The PDK used here is IHP SG13G2 with a modified .lib file: the timing, capacitance and power values were changed, while the .lef, .gds and wire RC files are unchanged. All results below are for the modified .lib, and differ from what the original PDK gives.

`config.mk`:
```
export PLATFORM = ihp-sg13g2
export DESIGN_NAME = dm_arbiter
export DESIGN_NICKNAME = d
export VERILOG_FILES = /design/src/rtl/dm_arbiter.sv
export SDC_FILE = /design/constraint.sdc
export NUM_CORES = 1
export LEC_CHECK = 0
export ABC_AREA = 1
export BUFFER_PORTS_ARGS = -buffer_cell sg13g2_buf_4
export CORE_ASPECT_RATIO = 1.5
export CORE_MARGIN = 35
export CORE_UTILIZATION = 44
export CTS_CLUSTER_DIAMETER = 200
export DETAILED_ROUTE_END_ITERATION = 7
export HOLD_SLACK_MARGIN = 0.12
export LIB_FILES = /design/modified/sg13g2_stdcell_typ_1p20V_25C.lib
export PLACE_DENSITY = 0.75
export SKIP_CTS_REPAIR_TIMING = 1
export SYNTH_ARGS = -nofsm -noshare
export SYNTH_HDL_FRONTEND = slang
export SYNTH_SLANG_ARGS = --single-unit
```
`constraint.sdc`:
```
create_clock -name clk -period 0.8 [get_ports clk]
set_input_delay 0.16 -clock clk [delete_from_list [all_inputs] [get_ports clk]]
set_output_delay 0.16 -clock clk [all_outputs]
set_load 0.005 [all_outputs]
```
`src/rtl/dm_arbiter.sv`:
```
// dm_arbiter: shares the single data-memory port between the CPU datapath
// (port 0) and the debug/loader requester (port 1). Each granted access runs
// IDLE (sample and grant) -> ACCESS (one strobe cycle) -> ACK (one ack cycle).
// Every memory-side and requester-side output comes straight from a flop.
module dm_arbiter #(
    parameter int AW         = 11,
    parameter int DW         = 16,
    parameter int FIXED_PRIO = 0
) (
    input  logic          clk,
    input  logic          rst_n,
    input  logic          cpu_req,
    input  logic          cpu_we,
    input  logic [AW-1:0] cpu_addr,
    input  logic [DW-1:0] cpu_wdata,
    output logic          cpu_ack,
    output logic [DW-1:0] cpu_rdata,
    input  logic          dbg_req,
    input  logic          dbg_we,
    input  logic [AW-1:0] dbg_addr,
    input  logic [DW-1:0] dbg_wdata,
    output logic          dbg_ack,
    output logic [DW-1:0] dbg_rdata,
    output logic          mem_rd,
    output logic          mem_wr,
    output logic [AW-1:0] mem_addr,
    output logic [DW-1:0] mem_wdata,
    input  logic [DW-1:0] mem_rdata,
    output logic          busy,
    output logic          grant_id
);

    typedef enum logic [1:0] {IDLE, ACCESS, ACK} state_t;

    state_t        state;
    logic          sel;
    logic          sel_we;
    logic [AW-1:0] sel_addr;
    logic [DW-1:0] sel_wdata;

    // Pick the winner among the requests visible in IDLE and mux its command
    always_comb begin
        if (cpu_req && dbg_req) begin
            sel = (FIXED_PRIO != 0) ? 1'b0 : ~grant_id;
        end else begin
            sel = dbg_req && !cpu_req;
        end
        sel_we    = sel ? dbg_we    : cpu_we;
        sel_addr  = sel ? dbg_addr  : cpu_addr;
        sel_wdata = sel ? dbg_wdata : cpu_wdata;
    end

    // Access sequencer; grant_id doubles as the record of the current winner
    always_ff @(posedge clk or negedge rst_n) begin
        if (!rst_n) begin
            state     <= IDLE;
            mem_rd    <= 1'b0;
            mem_wr    <= 1'b0;
            mem_addr  <= '0;
            mem_wdata <= '0;
            cpu_ack   <= 1'b0;
            dbg_ack   <= 1'b0;
            cpu_rdata <= '0;
            dbg_rdata <= '0;
            busy      <= 1'b0;
            grant_id  <= 1'b1;
        end else begin
            case (state)
                IDLE: begin
                    if (cpu_req || dbg_req) begin
                        grant_id  <= sel;
                        mem_addr  <= sel_addr;
                        mem_wdata <= sel_wdata;
                        mem_rd    <= !sel_we;
                        mem_wr    <= sel_we;
                        busy      <= 1'b1;
                        state     <= ACCESS;
                    end
                end
                ACCESS: begin
                    mem_rd <= 1'b0;
                    mem_wr <= 1'b0;
                    if (mem_rd) begin
                        if (grant_id) begin
                            dbg_rdata <= mem_rdata;
                        end else begin
                            cpu_rdata <= mem_rdata;
                        end
                    end
                    cpu_ack <= !grant_id;
                    dbg_ack <= grant_id;
                    state   <= ACK;
                end
                ACK: begin
                    cpu_ack <= 1'b0;
                    dbg_ack <= 1'b0;
                    busy    <= 1'b0;
                    state   <= IDLE;
                end
                default: begin
                    state <= IDLE;
                end
            endcase
        end
    end

endmodule
```
`ihp-sg13g2_excerpts/config.mk`:
```
# From ihp-sg13g2/config.mk (excerpt)
# The design's config.mk overrides what is set with ?=.
export DONT_USE_CELLS += \
sg13g2_lgcp_1 \
sg13g2_sighold \
sg13g2_slgcp_1 \
sg13g2_dfrbp_2
export IO_PLACER_V ?= Metal2
export IO_PLACER_H ?= Metal3
export MIN_ROUTING_LAYER    ?= Metal2
export MAX_ROUTING_LAYER    ?= Metal5
```
`ihp-sg13g2_excerpts/tech.lef`:
```
# From ihp-sg13g2/lef/sg13g2_tech.lef (excerpt)
LAYER Metal2
  TYPE ROUTING ;
  DIRECTION VERTICAL ;
  PITCH 0.48 ;
  WIDTH 0.20 ;
END Metal2
LAYER Metal3
  TYPE ROUTING ;
  DIRECTION HORIZONTAL ;
  PITCH 0.42 ;
  WIDTH 0.20 ;
END Metal3
LAYER Metal4
  TYPE ROUTING ;
  DIRECTION VERTICAL ;
  PITCH 0.48 ;
  WIDTH 0.20 ;
END Metal4
LAYER Metal5
  TYPE ROUTING ;
  DIRECTION HORIZONTAL ;
  PITCH 0.42 ;
  WIDTH 0.20 ;
END Metal5
# From ihp-sg13g2/lef/sg13g2_stdcell.lef (excerpt)
SITE CoreSite
  CLASS CORE ;
  SIZE 0.48 BY 3.78 ;
END CoreSite
```
`ihp-sg13g2_excerpts/setRC.tcl`:
```
# From ihp-sg13g2/setRC.tcl (excerpt)
# kohm/um and pF/um, for estimates until the routed wires are extracted.
set_layer_rc -layer Metal2 -resistance 2.53519E-03 -capacitance 1.69121E-04
set_layer_rc -layer Metal3 -resistance 1.54329E-03 -capacitance 1.82832E-04
set_layer_rc -layer Metal4 -resistance 6.31424E-04 -capacitance 1.66454E-04
set_layer_rc -layer Metal5 -resistance 6.84051E-04 -capacitance 8.57431E-05
set_wire_rc -signal -resistance 2.07259E-03 -capacitance 1.73072E-04
set_wire_rc -clock -resistance 2.48603E-03 -capacitance 1.44812E-04
```
`ihp-sg13g2_excerpts/modified/cells.lib`:
```
/* modified .lib (not the original values) */
/* An excerpt, not the whole library; the values are the modified ones that the flow read. It holds,
   for a selection of cell families, the type with the most instances after synthesis (run 1). Some
   cells of the worst setup path after synthesis (run 1) are included. Some of that path's arcs have
   their delay table, with only the index points near the path's slews and loads. Of an arc's
   conditions, only those that set its delay on the path are kept. The other tables are samples, cut
   to their first index points. Other cells, attributes and tables are omitted. */
/* /design/modified/sg13g2_stdcell_typ_1p20V_25C.lib (modified) */
library (sg13g2_stdcell_typ_1p20V_25C) {
  delay_model : table_lookup;
  capacitive_load_unit (1,pf);
  leakage_power_unit : "1pW";
  time_unit : "1ns";
  voltage_unit : "1V";
  nom_voltage : 1.2;
  power_lut_template (POWER_7x7ds1) {
    variable_1 : input_transition_time;
    variable_2 : total_output_net_capacitance;
  }
  lu_table_template (TIMING_DELAY_7x7ds1) {
    variable_1 : input_net_transition;
    variable_2 : total_output_net_capacitance;
  }
  power_lut_template (passive_POWER_7x1ds1) {
    variable_1 : input_transition_time;
  }
  cell (sg13g2_a21oi_1) {
    area : 9.072;
    cell_leakage_power : 176.295;
    pin (Y) {
      direction : "output";
      function : "!((A1*A2)+B1)";
      internal_power () {
        related_pin : "B1";
        rise_power (POWER_7x7ds1) {
          index_1 ("0.0186, 0.0966, 0.174");
          index_2 ("0.001, 0.0234, 0.039");
          values ( \
            "0.00238116, 0.00285625, 0.00281243", \
            "0.00231805, 0.00259201, 0.00264301", \
            "0.00248156, 0.00251073, 0.00257391" \
          );
        }
      }
    }
    pin (A1) {
      direction : "input";
      capacitance : 0.00268239;
    }
    pin (A2) {
      direction : "input";
      capacitance : 0.00271405;
    }
    pin (B1) {
      direction : "input";
      capacitance : 0.00256168;
    }
  }
  cell (sg13g2_a21oi_2) {
    area : 14.5152;
    pin (Y) {
      direction : "output";
      function : "!((A1*A2)+B1)";
      timing () {
        related_pin : "B1";
        timing_sense : negative_unate;
        timing_type : combinational;
        when : "(A1 * !A2)";
        cell_rise (TIMING_DELAY_7x7ds1) {
          index_1 ("0.0186, 0.0966, 0.174");
          index_2 ("0.001, 0.0468");
          values ( \
            "0.0329633, 0.145302", \
            "0.0541645, 0.174196", \
            "0.0665585, 0.201995" \
          );
        }
      }
    }
    pin (A1) {
      direction : "input";
      capacitance : 0.00517361;
    }
    pin (A2) {
      direction : "input";
      capacitance : 0.00541145;
    }
    pin (B1) {
      direction : "input";
      capacitance : 0.0050197;
    }
  }
  cell (sg13g2_buf_1) {
    area : 7.2576;
    cell_leakage_power : 260.348;
    pin (X) {
      direction : "output";
      function : "A";
    }
    pin (A) {
      direction : "input";
      capacitance : 0.002535;
    }
  }
  cell (sg13g2_buf_8) {
    area : 23.5872;
    pin (X) {
      direction : "output";
      function : "A";
      timing () {
        related_pin : "A";
        timing_sense : positive_unate;
        timing_type : combinational;
        cell_rise (TIMING_DELAY_7x7ds1) {
          index_1 ("0.174, 0.3294");
          index_2 ("0.001, 0.1872, 0.312");
          values ( \
            "0.130104, 0.213682, 0.261668", \
            "0.169228, 0.257716, 0.305314" \
          );
        }
      }
    }
    pin (A) {
      direction : "input";
      capacitance : 0.00959367;
    }
  }
  cell (sg13g2_dfrbpq_1) {
    area : 48.9888;
    cell_leakage_power : 663.671;
    pin (Q) {
      direction : "output";
      function : "IQ";
      timing () {
        related_pin : "CLK";
        timing_sense : non_unate;
        timing_type : rising_edge;
        cell_rise (TIMING_DELAY_7x7ds1) {
          index_1 ("0.0186, 0.0966");
          index_2 ("0.001, 0.0234");
          values ( \
            "0.146933, 0.208263", \
            "0.18225, 0.24412" \
          );
        }
      }
    }
    pin (CLK) {
      direction : "input";
      capacitance : 0.00312974;
      internal_power () {
        rise_power (passive_POWER_7x1ds1) {
          index_1 ("0.0186, 0.0966");
          values ( \
            "0.0107154, 0.0103407" \
          );
        }
      }
    }
    pin (D) {
      direction : "input";
      capacitance : 0.00160417;
    }
    pin (RESET_B) {
      direction : "input";
      capacitance : 0.00574793;
    }
    ff (IQ,IQN) {
      clear : "RESET_B'";
      clocked_on : "CLK";
      next_state : "D";
    }
  }
  cell (sg13g2_inv_1) {
    area : 5.4432;
    cell_leakage_power : 138.607;
    pin (Y) {
      direction : "output";
      function : "!(A)";
      internal_power () {
        related_pin : "A";
        rise_power (POWER_7x7ds1) {
          index_1 ("0.0186, 0.0966");
          index_2 ("0.001, 0.0234");
          values ( \
            "0.0015791, 0.00203063", \
            "0.00157864, 0.00177928" \
          );
        }
      }
    }
    pin (A) {
      direction : "input";
      capacitance : 0.0028101;
    }
  }
  cell (sg13g2_inv_4) {
    area : 10.8864;
    pin (Y) {
      direction : "output";
      function : "!(A)";
      timing () {
        related_pin : "A";
        timing_sense : negative_unate;
        timing_type : combinational;
        cell_fall (TIMING_DELAY_7x7ds1) {
          index_1 ("0.0186, 0.0966");
          index_2 ("0.001, 0.0936");
          values ( \
            "0.0152887, 0.0677874", \
            "0.0300615, 0.110616" \
          );
        }
      }
    }
    pin (A) {
      direction : "input";
      capacitance : 0.0109967;
    }
  }
  cell (sg13g2_nand2_1) {
    area : 7.2576;
    cell_leakage_power : 99.9321;
    pin (Y) {
      direction : "output";
      function : "!(A*B)";
    }
    pin (A) {
      direction : "input";
      capacitance : 0.00230874;
    }
    pin (B) {
      direction : "input";
      capacitance : 0.0023825;
    }
  }
  cell (sg13g2_nand2_2) {
    area : 10.8864;
    pin (Y) {
      direction : "output";
      function : "!(A*B)";
      timing () {
        related_pin : "A";
        timing_sense : negative_unate;
        timing_type : combinational;
        cell_fall (TIMING_DELAY_7x7ds1) {
          index_1 ("0.0186, 0.0966");
          index_2 ("0.001, 0.0468");
          values ( \
            "0.0371971, 0.172173", \
            "0.06521, 0.227646" \
          );
        }
      }
    }
    pin (A) {
      direction : "input";
      capacitance : 0.0044733;
    }
    pin (B) {
      direction : "input";
      capacitance : 0.0045705;
    }
  }
  cell (sg13g2_nor2_1) {
    area : 7.2576;
    cell_leakage_power : 106.971;
    pin (Y) {
      direction : "output";
      function : "!(A+B)";
    }
    pin (A) {
      direction : "input";
      capacitance : 0.00322312;
    }
    pin (B) {
      direction : "input";
      capacitance : 0.0030942;
    }
  }
  cell (sg13g2_nor2_2) {
    area : 10.8864;
    pin (Y) {
      direction : "output";
      function : "!(A+B)";
      timing () {
        related_pin : "B";
        timing_sense : negative_unate;
        timing_type : combinational;
        cell_rise (TIMING_DELAY_7x7ds1) {
          index_1 ("0.0186, 0.0966, 0.174");
          index_2 ("0.001, 0.0234, 0.039, 0.0648");
          values ( \
            "0.0335458, 0.107263, 0.156573, 0.237342", \
            "0.0557117, 0.143901, 0.194319, 0.275654", \
            "0.0671177, 0.174542, 0.229419, 0.312994" \
          );
        }
        cell_fall (TIMING_DELAY_7x7ds1) {
          index_1 ("0.0186, 0.0966, 0.174");
          index_2 ("0.001, 0.0234");
          values ( \
            "0.0213377, 0.0514192", \
            "0.041724, 0.0940138", \
            "0.0524683, 0.121893" \
          );
        }
      }
    }
    pin (A) {
      direction : "input";
      capacitance : 0.00615152;
    }
    pin (B) {
      direction : "input";
      capacitance : 0.00594058;
    }
  }
  cell (sg13g2_o21ai_1) {
    area : 9.072;
    cell_leakage_power : 272.276;
    pin (Y) {
      direction : "output";
      function : "!((A1+A2)*B1)";
      timing () {
        related_pin : "A1";
        timing_sense : negative_unate;
        timing_type : combinational;
        cell_rise (TIMING_DELAY_7x7ds1) {
          index_1 ("0.0186, 0.0966");
          index_2 ("0.001, 0.0234, 0.039");
          values ( \
            "0.0681783, 0.2281, 0.337604", \
            "0.0972553, 0.261153, 0.370945" \
          );
        }
      }
    }
    pin (A1) {
      direction : "input";
      capacitance : 0.00279839;
    }
    pin (A2) {
      direction : "input";
      capacitance : 0.0027727;
    }
    pin (B1) {
      direction : "input";
      capacitance : 0.00266399;
    }
  }
}
```
# results with the modified .lib
== Word level (Yosys, flattened, before mapping) ==
Cells that the tools add are included.
Word-level totals
  bits in registers: 67
  output and inout port bits: 65
  logic and storage cells: 44
Cells by class
  bitwise logic cells: 1
  reductions and logical operators: 15
  equal/unequal tests: 3
  muxes and demuxes: 14
Operators with widths (count)
  two-way mux 16 bit: 1
  two-way mux 11 bit: 1
  one-hot mux 1 bit (2 select lines): 5
  AND reduction 2 bit: 3
  AND reduction 3 bit: 2
  nonzero test 2 bit: 3
  two-way mux 1 bit: 5
  one-hot mux 2 bit (2 select lines): 1
  zero test 1 bit: 3
  == test 2 x 1 -> 1 bit (second input constant): 1
  == test 2 bit (second input constant): 1
  logical AND 1 bit: 2
  zero test 2 bit: 1
  two-way mux 2 bit: 1
  != test 2 bit (second input constant): 1
  logical OR 1 bit: 1
  inverter 1 bit: 1

== Longest topological paths before layout ==
Gate-level depths: netlist (run 1).
  word-level depth: 7
  gate-level depth with buffers: 7

== Least setup slack after synthesis (run 1) ==
Ideal clock, no wire load.
  path kind: register -> register
  from: register state[0]
  to: register cpu_rdata[10]
  required time: 0.689 ns
  arrival time: 0.759 ns
  path buffers: 1
  setup slack: -0.070 ns
  cell stages (with the launch flop): 8
  period minus slack after synthesis: 0.870 ns
  library setup time: 0.111 ns
  path through: dfrbpq_1 -> inv_4 -> nor2_2 -> nand2_2 -> nor2_2 -> buf_8 -> nor2_2 -> a21oi_2
Between the ends
  word-level cells in the longest chain between the ends: 2
RTL lines
  start, declared: RTL line 35  | state_t state;
  start signal, assigned: RTL line 56  | state <= IDLE;
  start signal, assigned: RTL line 77  | state <= ACCESS;
  start signal, assigned: RTL line 92  | state <= ACK;
  == test 2 x 1 -> 1 bit: RTL line 68  | case (state)
  AND reduction 3 bit (no line)
  end signal, assigned: RTL line 87  | cpu_rdata <= mem_rdata;
  end, declared: RTL line 17  | output logic [DW-1:0] cpu_rdata,
No other way between the ends.
A chain may end at the register's enable or synchronous reset.

== Worst setup path after layout (run 1) ==
  from: register state[0]
  to: register mem_addr[2]
Between the ends
  word-level cells in the longest chain between the ends: 2
RTL lines
  zero test 2 bit: RTL line 68
  AND reduction 2 bit (no line)
  end signal, assigned: RTL line 72  | mem_addr <= sel_addr;
  end, declared: RTL line 26  | output logic [AW-1:0] mem_addr,
No other way between the ends.

== Use of the excerpt's cells after synthesis (run 1) ==
Cells by type
  dfrbpq_1: count 67, area 3282.2 um2
  inv_1: count 54, area 293.9 um2
  a21oi_1: count 52, area 471.7 um2
  nor2_1: count 32, area 232.2 um2
  nand2_1: count 29, area 210.5 um2
  a21oi_2: count 15, area 217.7 um2
  nor2_2: count 7, area 76.2 um2
  buf_1: count 7, area 50.8 um2
  buf_8: count 5, area 117.9 um2
  nand2_2: count 2, area 21.8 um2
  o21ai_1: count 2, area 18.1 um2
  inv_4: count 1, area 10.9 um2
  types not in the excerpt (6): count 38, area 396.3 um2
  all cells: count 311, area 5400.4 um2

== Worst setup path after synthesis (run 1), arc by arc ==
Ideal clock, no wire load.
Start of the path
  path kind: register -> register
  clock arrival at the launching flip-flop: 0.0000 ns
Arcs
  dfrbpq_1: pins CLK -> Q, transitions rise -> rise, input transition 0.0000 ns, fanout 2, output load 0.0144 pF, arc delay 0.1751 ns, output arrival 0.1751 ns
  inv_4: pins A -> Y, transitions rise -> fall, input transition 0.0644 ns, fanout 4, output load 0.0134 pF, arc delay 0.0332 ns, output arrival 0.2083 ns
  nor2_2: pins B -> Y, transitions fall -> rise, input transition 0.0227 ns, fanout 4, output load 0.0125 pF, arc delay 0.0730 ns, output arrival 0.2813 ns
  nand2_2: pins A -> Y, transitions rise -> fall, input transition 0.0768 ns, fanout 2, output load 0.0084 pF, arc delay 0.0831 ns, output arrival 0.3644 ns
  nor2_2: pins B -> Y, transitions fall -> rise, input transition 0.0634 ns, fanout 5, output load 0.0356 pF, arc delay 0.1674 ns, output arrival 0.5318 ns
  buf_8: pins A -> X, transitions rise -> rise, input transition 0.1778 ns, fanout 10, output load 0.0519 pF, arc delay 0.1539 ns, output arrival 0.6857 ns
  nor2_2: pins B -> Y, transitions rise -> fall, input transition 0.0500 ns, fanout 1, output load 0.0049 pF, arc delay 0.0363 ns, output arrival 0.7220 ns
  a21oi_2: pins B1 -> Y, transitions fall -> rise, input transition 0.0274 ns, fanout 1, output load 0.0016 pF, arc delay 0.0368 ns, output arrival 0.7588 ns
At the end point
  arrival time: 0.7588 ns
  required time: 0.6887 ns
  setup slack: -0.0701 ns

# results with the modified .lib
==> results.md, run 1 <==
- Result of the run: finished with violations
- Violations in the final reports: max-fanout violations, negative setup slack
- Number of global-route vias before repair: 2949
- Wire length of the first global-routing pass: 23200 µm
- Worst path arrival time: 1330 ps
- Final hold violations: 0
- Pin count of the biggest net entering global routing: 17
- Vias after detailed routing: 3892
- # clock sinks: 67
- Number of cells on the worst reg-to-reg path: 7
- IO Port Bufs: 140
- Worst Hold End: mem_addr[5]
- Reg2reg end: mem_addr[2]
- Max IR drop VDD: 29.5 mV
- Number of endpoints failing setup at the final stage: approximately 130
- Slowest CP cell: sg13g2_dfrbpq_2
- Post-synthesis area per instance: between 15 and 20 µm²
- Latest clock arrival within the worst-skew pair: 380 ps
- Final worst path period share: 132%
- Number of warning messages in the yosys log: 1
- Max frequency: around 940 MHz
- Tmin final: 1060 ps
- GPL Wtd Cong: 0.601
- Buffers from clock root to sink, at most: 2
- Slew Limit Headroom: between 80% and 90%
- Die area: 0.0330 mm²
- Leakage component of the power: 468 nW
- Site row count: 35
- Final design utilization: 94.7%
- Hold path startpoint: dbg_req
- Power Density: 1490 mW/mm²
- Fraction of final layout cells with drive strength greater than 1: 55.8%
- Chip width: approximately 160 µm
- Worst min-delay path class: primary input to flop
- Net count of the mapped netlist: 387
- Cell area after synthesis: 0.00540 mm²
- HPWL after DPL: 13600 µm
- Clock tree from TritonCTS: built
- Core Footprint: between 0.01 and 0.015 mm²
- Required @ worst endpoint: 1070 ps
- Critical path's largest stage delay: 190 ps
- Actual slew at the worst max-slew pin: 277 ps
- Post-synthesis sequential area ratio: 60.8%
- Cell family with most CP delay: buffers and inverters
- Cells along the critical path: buf_1 > nor2_2 > nand2_2 > buf_2 > buf_4 > a21oi_1 > a22oi_1
- Reg-to-reg critical path startpoint: state[0]
- Depth of the worst hold-timing path: 5
- Initial DRT Pass Iterations: 5
- Remaining global-route overflow: 0
- Number of vias per cell: 6.06
- Violation count after the first detailed-route iteration: 395
- Layout Skew: about 4 ps
- DRT Wirelength: approximately 24000 µm
- Worst path setup slack after routing: -259 ps
- P&R area growth vs syn: 109%
- Well Taps: 0
- Maximum fanout count along the critical path: 8
- Initial antenna violation count: 0
- Ant diodes: 0
- Library cell used as clock root buffer: sg13g2_buf_4
- Final routed wire length divided by cell count: approximately 38 µm
- Detail Route Antenna Nets: 0
- Post-synth cell types: 18
- R2R Setup Slk: -260 ps
- CP Buf/Inv Count: 3
- Number of max-fanout violations in the final report: 1
- H-tree levels: 4
- Crit. End Element: flop
- Die height: 206 µm
- Gate count of the mapped netlist: 311
- Worst setup SP type: flop
- #FFs+latches synth: 67
- Aggregate global-route resource usage: 6.59%
- Critical setup path kind: flop to flop
- Clock transition at the register clock pins on the worst setup and hold paths after CTS: 40 ps
- Cts bufs inserted: 17
- Place WS: -250 ps
- DR DRC count: 0
- Total number of nets in the final design: 707
- Final-report max-slew violation count: 0
- RSZ-0062 raised after global routing: true
- Boundary Pins: 141
- Effective utilization at floorplan: 45.2%
- Max-cap violations: 0
per-stage QoR:
step	hold slack, ps	cells	area (µm²)	power [mW]	TNS [ps]
finish	149	642	11300	16.8	-13760
global route	143	642	11300	17.6	-18770
CTS	-68.9	517	8520	13.6	-10450
detailed placement	263	487	8010	11.2	-8580
global placement	262	487	8010	11.1	-6490
floorplan	250	311	5420	8.49	-1320
worst min-delay path, cell delays in order:
cell and delay (ps):
sg13g2_buf_4 70, sg13g2_inv_1 60, sg13g2_a21oi_2 90, sg13g2_nand2_1 70
sg13g2_a22oi_1 50
flip-flops by register name, indices dropped and copies added (netlist names):
| name | flops |
|---|---|
| cpu_rdata | 16 |
| dbg_rdata | 16 |
| mem_wdata | 16 |
| mem_addr | 11 |
| state | 2 |
| busy | 1 |
| cpu_ack | 1 |
| dbg_ack | 1 |
| grant_id | 1 |
| mem_rd | 1 |
| mem_wr | 1 |
cell type report:
class / instances / area, µm²
Clock buffer: 30 / 510
Timing Repair Buffer: 318 / 5260
Multi-Input combinational cell: 171 / 1830
Fill cell: 195 / 631
Inverter: 56 / 316
Sequential cell: 67 / 3400
cells in the final DEF (no fill, tap or decap), types with 4 or more instances in the layout:
cell / n
sg13g2_dlygate4sd3_1: 73
sg13g2_nor2_2: 36
sg13g2_a21oi_2: 39
sg13g2_buf_1: 62
sg13g2_a21oi_1: 28
sg13g2_buf_16: 8
sg13g2_inv_1: 52
sg13g2_buf_8: 100
sg13g2_nand2_1: 28
sg13g2_buf_4: 83
sg13g2_dfrbpq_2: 63
sg13g2_nor2b_1: 4
sg13g2_dfrbpq_1: 4
sg13g2_a22oi_1: 27
sg13g2_buf_2: 22
synthesized netlist by cell type:
| cell | n | share of area (%) |
|---|---|---|
| sg13g2_inv_1 | 54 | 5.4 |
| sg13g2_inv_4 | 1 | 0.20 |
| sg13g2_a21oi_1 | 52 | 8.7 |
| sg13g2_a21oi_2 | 15 | 4.0 |
| sg13g2_o21ai_1 | 2 | 0.34 |
| sg13g2_nor2_2 | 7 | 1.4 |
| sg13g2_nor2_1 | 32 | 4.3 |
| sg13g2_buf_1 | 7 | 0.94 |
| sg13g2_nand2_2 | 2 | 0.40 |
| sg13g2_nor2b_1 | 4 | 0.67 |
| sg13g2_inv_2 | 1 | 0.13 |
| sg13g2_a22oi_1 | 27 | 5.4 |
| sg13g2_buf_8 | 5 | 2.2 |
| sg13g2_buf_4 | 1 | 0.27 |
| sg13g2_nand2b_1 | 1 | 0.17 |
| sg13g2_dfrbpq_1 | 67 | 61 |
| sg13g2_buf_2 | 4 | 0.67 |
| sg13g2_nand2_1 | 29 | 3.9 |
metal layers:
| layer | track usage, % | wire length [µm] | vias to the layer above |
|---|---|---|---|
| Metal4 | 0 | 1830 | 5 |
| Metal5 | 0 | 29 | - |
| Metal1 | - | - | 1719 |
| Metal3 | 11.9 | 10500 | 233 |
| Metal2 | 14.7 | 12100 | 1935 |
worst max path at each step:
stage / startpoint / end / slack (ps) / cells past startpoint
4_1_cts: grant_id / grant_id / -230 / 3
6_report: state[0] / mem_addr[2] / -260 / 7
3_5_place_dp: cpu_req / mem_wdata[14] / -250 / 8
3_3_place_gp: cpu_req / mem_wdata[10] / -170 / 8
2_1_floorplan: state[0] / cpu_rdata[10] / -60 / 7
5_1_grt: state[0] / mem_addr[2] / -300 / 7
logic make-up (layout without fill, tap and decap cells):
| logic type | count (synthesis) | after routing | synth area share [%] |
|---|---|---|---|
| compound gates | 96 | 96 | 18.5 |
| flops | 67 | 67 | 60.8 |
| buf+inv | 73 | 404 | 9.84 |
| simple gates | 75 | 75 | 10.9 |
where the power goes:
group	switching, mW	internal [mW]	total (mW)
clock	1.13	1.26	2.39
combinational	3.03	3.78	6.80
sequential	0.987	6.67	7.65
total	5.15	11.7	16.8
No activity file was read; power rests on OpenSTA's default activity.
==> run 2, diff against run 1 <==
- PLACE_DENSITY: 0.75 -> 0.83
# results with the modified .lib
==> results.md, run 2 (synthesis results as in run 1) <==
- Total negative slack: -12890 ps (+874 ps)
- Clock transition at the register clock pins on the worst setup and hold paths after CTS: 40 ps (about the same)
- Maximum fanout count along the critical path: 8 (unchanged)
- Ant diodes: 0 (unchanged)
- Slew Limit Headroom: 90.8% (+1.8 points)
- HPWL after DPL: 13600 µm (+0.13%)
- P&R area growth vs syn: 107%
- Clock tree from TritonCTS: built
- Most frequent standard cell in the layout excluding fill and tap cells: sg13g2_buf_8
- Layout fillers: 214 (+9.7%)
- Violation count after the first detailed-route iteration: 339 (-14%)
- Core Footprint: 0.0119 mm² (unchanged)
- Die area: 0.0330 mm² (unchanged)
- Max-cap violations: 0 (unchanged)
- Initial antenna violation count: 0 (unchanged)
- Initial DRT Pass Iterations: 4 (-1)
- Max IR drop VDD: 14.5 mV (-51%)
- Worst min-delay path class: primary input to flop
- Actual slew at the worst max-slew pin: 231 ps (-46.3 ps)
- Worst setup SP type: flop
- Library cell used as clock root buffer: sg13g2_buf_4
- Crit. End Element: flop
- Number of vias per cell: 5.96 (-1.7%)
- IO Port Bufs: 140 (unchanged)
- Worst path setup slack after routing: -254 ps (+5.51 ps)
- Total number of nets in the final design: 706 (-0.14%)
- Number of max-fanout violations in the final report: 1 (unchanged)
- Number of endpoints failing setup at the final stage: 128 (unchanged)
- # clock sinks: 67 (unchanged)
- Wire length of the first global-routing pass: 23000 µm (-0.56%)
- GPL Wtd Cong: 0.585 (-2.6%)
- Effective utilization at floorplan: 45.2% (unchanged)
- Die height: 206 µm (unchanged)
- Final worst path period share: 132% (-0.69 points)
- Violations in the final reports: max-fanout violations, negative setup slack
- RSZ-0062 raised after global routing: true
- Max frequency: 949 MHz (+0.52%)
- Hold Slack: 204 ps (+54.9 ps)
- Layout Skew: 7.11 ps (+3.10 ps)
- Most used cells in the layout excluding fill and tap cells: 108 x sg13g2_buf_8, 79 x sg13g2_buf_4, 73 x sg13g2_dlygate4sd3_1
- Worst path arrival time: 1330 ps (about the same)
- Leakage component of the power: 475 nW (+1.5%)
- Pin count of the biggest net entering global routing: 17 (unchanged)
- H-tree levels: 4 (unchanged)
- Final-report max-slew violation count: 0 (unchanged)
- Biggest registers after layout: cpu_rdata (16), dbg_rdata (16), mem_wdata (16)
- Well Taps: 0 (unchanged)
- Critical setup path kind: flop to flop
- Final hold violations: 0 (unchanged)
- Power Density: 1500 mW/mm² (+0.53%)
- Vias after detailed routing: 3820 (-1.8%)
- Detail Route Antenna Nets: 0 (unchanged)
- Result of the run: finished with violations
- Final routed wire length divided by cell count: 37.5 µm (-1.7%)
- Boundary Pins: 141 (unchanged)
- Remaining global-route overflow: 0 (unchanged)
- Aggregate global-route resource usage: 6.58% (-0.015 points)
- DR DRC count: 0 (unchanged)
- Buffers from clock root to sink, at most: 2 (unchanged)
- Site row count: 35 (unchanged)
- Chip width: 160 µm (unchanged)
- Fraction of final layout cells with drive strength greater than 1: 54.3% (-1.5 points)
- DRT Wirelength: 24000 µm (-1.9%)
- Number of global-route vias before repair: 2938 (-0.37%)
- Required @ worst endpoint: 1080 ps (about the same)
- Cts bufs inserted: 17 (unchanged)
- Tmin final: 1050 ps (-5.51 ps)
- Latest clock arrival within the worst-skew pair: 400 ps (+20 ps)
-- run 2: cell types whose count changed in the layout (fill, tap and decap cells not counted), sizes merged --
cell / before / now
buf: 275 / 274
-- run 2: path summary, 6_finish.rpt --
check                      startpoint       endpoint  slack [ps]  depth (start not counted)
hold reg to reg                  busy           busy         300                          2
setup / recovery             state[0]  dbg_rdata[13]        -250                          8
setup reg to reg             state[0]  dbg_rdata[13]        -250                          8
max in group asynchronous       rst_n   mem_wdata[0]          70                          4
min in group asynchronous       rst_n    mem_addr[3]         420                          2
hold / removal                dbg_req    mem_addr[7]         200                          6
-- run 2: area by class of cell --
type | instances | area (µm²) | area share (%)
multi-input combinational | 171 | 1790 | 16.0
timing repair buffer | 317 | 5160 | 46.2
clock buffer | 30 | 510 | 4.56
inverter | 56 | 321 | 2.87
sequential | 67 | 3400 | 30.4
-- run 2: stage by stage --
step / cells / cell area [µm²] / worst slack [ps] / util [%] / power [mW]
floorplan: 311 / 5420 / -56.9 / - / 8.49
global placement: 494 / 8010 / -101 / 67.1 / 11.0
detailed placement: 494 / 8010 / -176 / 67.1 / 11.2
CTS: 524 / 8520 / -258 / 71.4 / 13.5
global route: 641 / 11200 / -316 / 93.7 / 17.5
finish: 641 / 11200 / -254 / 93.7 / 16.8
-- run 2: where the power goes --
part | total, mW | switching, mW | internal, mW
Clock | 2.36 | 1.10 | 1.26
Sequential | 7.69 | 1.01 | 6.68
Combinational | 6.71 | 3.02 | 3.69
-- run 2: critical path, cell delays in order (launching register included) --
cell and delay (ps):
sg13g2_dfrbpq_2 190, sg13g2_inv_4 30, sg13g2_nor2_2 120, sg13g2_nand2_2 140
sg13g2_nor2_2 110, sg13g2_buf_8 130, sg13g2_buf_8 110, sg13g2_nor2_1 50
sg13g2_a21oi_1 70
-- run 2: per-layer routing --
layer	share of wire, %	track usage (%)	vias to the layer above	routed length (µm)
Metal1	-	-	1711	-
Metal2	51	14.1	1928	12200
Metal3	45	12.3	181	10800
Metal4	4.6	0	0	1100
Metal5	0	0	-	0
==> run 3, diff against run 2 <==
- CORE_UTILIZATION: 44 -> 49
- PLACE_DENSITY: 0.83 -> 0.87
- clock period: 0.8 -> 1.1 ns (I/O delays scaled with it)
# results with the modified .lib
==> results.md, run 3 (synthesis results as in run 1) <==
- Final routed wire length divided by cell count: 36.0 µm (-4.0%)
- Site row count: 33 (-5.7%)
- Die height: 199 µm (-3.5%)
- P&R area growth vs syn: 73.9%
- Initial antenna violation count: 0 (unchanged)
- Power Density: 1080 mW/mm² (-28%)
- Worst path arrival time: 1390 ps (+60 ps)
- Remaining global-route overflow: 0 (unchanged)
- Most used cells in the layout excluding fill and tap cells: 144 x sg13g2_buf_4, 73 x sg13g2_dlygate4sd3_1, 67 x sg13g2_dfrbpq_1
- Number of max-fanout violations in the final report: 1 (unchanged)
- Cell area after layout: 0.00939 mm² (-16%)
- Biggest registers after layout: cpu_rdata (16), dbg_rdata (16), mem_wdata (16)
- Cell area after placement: 0.00768 mm² (-4.2%)
- Worst path setup slack after routing: -24.8 ps (+229 ps)
- Tmin final: 1120 ps (+70.9 ps)
- Well Taps: 0 (unchanged)
- Reg2reg end: mem_wdata[9]
- Worst min-delay path class: primary input to flop
- Vias after detailed routing: 3541 (-7.3%)
- Critical setup path kind: flop to flop
- Final design utilization: 88.1% (-5.6 points)
- DR DRC count: 0 (unchanged)
- H-tree levels: 4 (unchanged)
- Capture point of the worst path: mem_wdata[9]
- Actual slew at the worst max-slew pin: 265 ps (+34.4 ps)
- Boundary Pins: 141 (unchanged)
- Library cell used as clock root buffer: sg13g2_buf_4
- Result of the run: finished with violations
- Die area: 0.0309 mm² (-6.3%)
- Number of global-route vias before repair: 2855 (-2.8%)
- IO Port Bufs: 140 (unchanged)
- Slew Limit Headroom: 89.4% (-1.4 points)
- Core Footprint: 0.0107 mm² (-11%)
- Effective utilization at floorplan: 50.7% (+5.4 points)
- Final worst path period share: 102% (-29 points)
- Fraction of final layout cells with drive strength greater than 1: 36.8% (-17 points)
- Latest clock arrival within the worst-skew pair: 390 ps (about the same)
- Detail Route Antenna Nets: 0 (unchanged)
- Number of cells on the worst reg-to-reg path: 7 (-1)
- Number of endpoints failing setup at the final stage: 1 (-99%)
- Total chip power: 10.1 mW (-40%)
- Filler-free cell count of the finished design: 587 (-8.4%)
- Most frequent standard cell in the layout excluding fill and tap cells: sg13g2_buf_4
- Total number of nets in the final design: 652 (-7.6%)
- Required @ worst endpoint: 1370 ps (+290 ps)
- Wire length of the first global-routing pass: 22900 µm (-0.47%)
- Violation count after the first detailed-route iteration: 387 (+14%)
- Cts bufs inserted: 17 (unchanged)
- Reg-to-reg critical path startpoint: state[0]
- Initial DRT Pass Iterations: 5 (+1)
- R2R Setup Slk: -20 ps (+230 ps)
- Final-report max-slew violation count: 0 (unchanged)
- Placed Cells incl. Taps: 484 (-2.0%)
- Clock transition at the register clock pins on the worst setup and hold paths after CTS: 40 ps (about the same)
- Max-cap violations: 0 (unchanged)
- Pin count of the biggest net entering global routing: 17 (unchanged)
- Layout Skew: 4.24 ps (-2.87 ps)
- Crit. End Element: flop
- Max frequency: 889 MHz (-6.3%)
- Beginning of the critical path: state[0]
- DRT Wirelength: 21100 µm (-12%)
- Worst setup SP type: flop
- Buffers from clock root to sink, at most: 2 (unchanged)
- Number of vias per cell: 6.03 (+1.2%)
- HPWL after DPL: 13500 µm (-0.83%)
- Hold Slack: 140 ps (-63.8 ps)
- Clock tree from TritonCTS: built
- Chip width: 156 µm (-3.0%)
- Leakage component of the power: 429 nW (-9.7%)
- Maximum fanout count along the critical path: 8 (unchanged)
- GPL Wtd Cong: 0.588 (+0.41%)
- Violations in the final reports: max-fanout violations, negative setup slack
- Max IR drop VDD: 10.1 mV (-30%)
- # clock sinks: 67 (unchanged)
- Aggregate global-route resource usage: 7.02% (+0.44 points)
- Ant diodes: 0 (unchanged)
- Final hold violations: 0 (unchanged)
## run 3: changes by cell type in the layout (fill, tap and decap cells not counted), sizes merged
cell / before / now
buf: 274 / 220
## run 3: worst min path at each step
stage	startpoint	to	depth (start not counted)
2_1_floorplan	busy	busy	2
3_3_place_gp	mem_wdata[12]	mem_wdata[12]	2
3_5_place_dp	busy	busy	2
4_1_cts	mem_rdata[2]	cpu_rdata[2]	3
5_1_grt	dbg_req	mem_wdata[12]	5
6_report	dbg_req	mem_wdata[12]	5
## run 3: where the power goes
group / switching [mW] / total (mW) / internal, mW
logic: 1.70 / 3.21 / 1.51
registers: 0.526 / 5.17 / 4.65
clock network: 0.809 / 1.73 / 0.917
total: 3.04 / 10.1 / 7.07
## run 3: area by class of cell
cell class	instances	area, µm²
Multi-Input combinational cell	171	1590
Fill cell	259	1270
Sequential cell	67	3280
Clock buffer	30	510
Timing Repair Buffer	263	3700
Inverter	56	312
## run 3: worst max-delay path: stages (launching register included)
cell and delay (ps):
sg13g2_dfrbpq_1 190, sg13g2_nor2_1 90, sg13g2_nand2_2 130, sg13g2_buf_4 150
sg13g2_buf_8 100, sg13g2_buf_1 140, sg13g2_a21oi_1 130, sg13g2_a22oi_1 80
## run 3: layer usage
layer / vias up / track usage, % / routed length, µm
Metal1: 1612 / - / -
Metal2: 1734 / 16.6 / 10800
Metal3: 193 / 11.9 / 9170
Metal4: 2 / 0 / 1150
Metal5: - / 0 / 21
## run 3: stage by stage
| stage | setup TNS (ps) | worst slack, ps |
|---|---|---|
| 3_3_place_gp | 0 | 63.3 |
| 6_report | -24.8 | -24.8 |
| 5_1_grt | -254 | -101 |
| 2_1_floorplan | 0 | 230 |
| 3_5_place_dp | -684 | -131 |
| 4_1_cts | 0 | 41.2 |
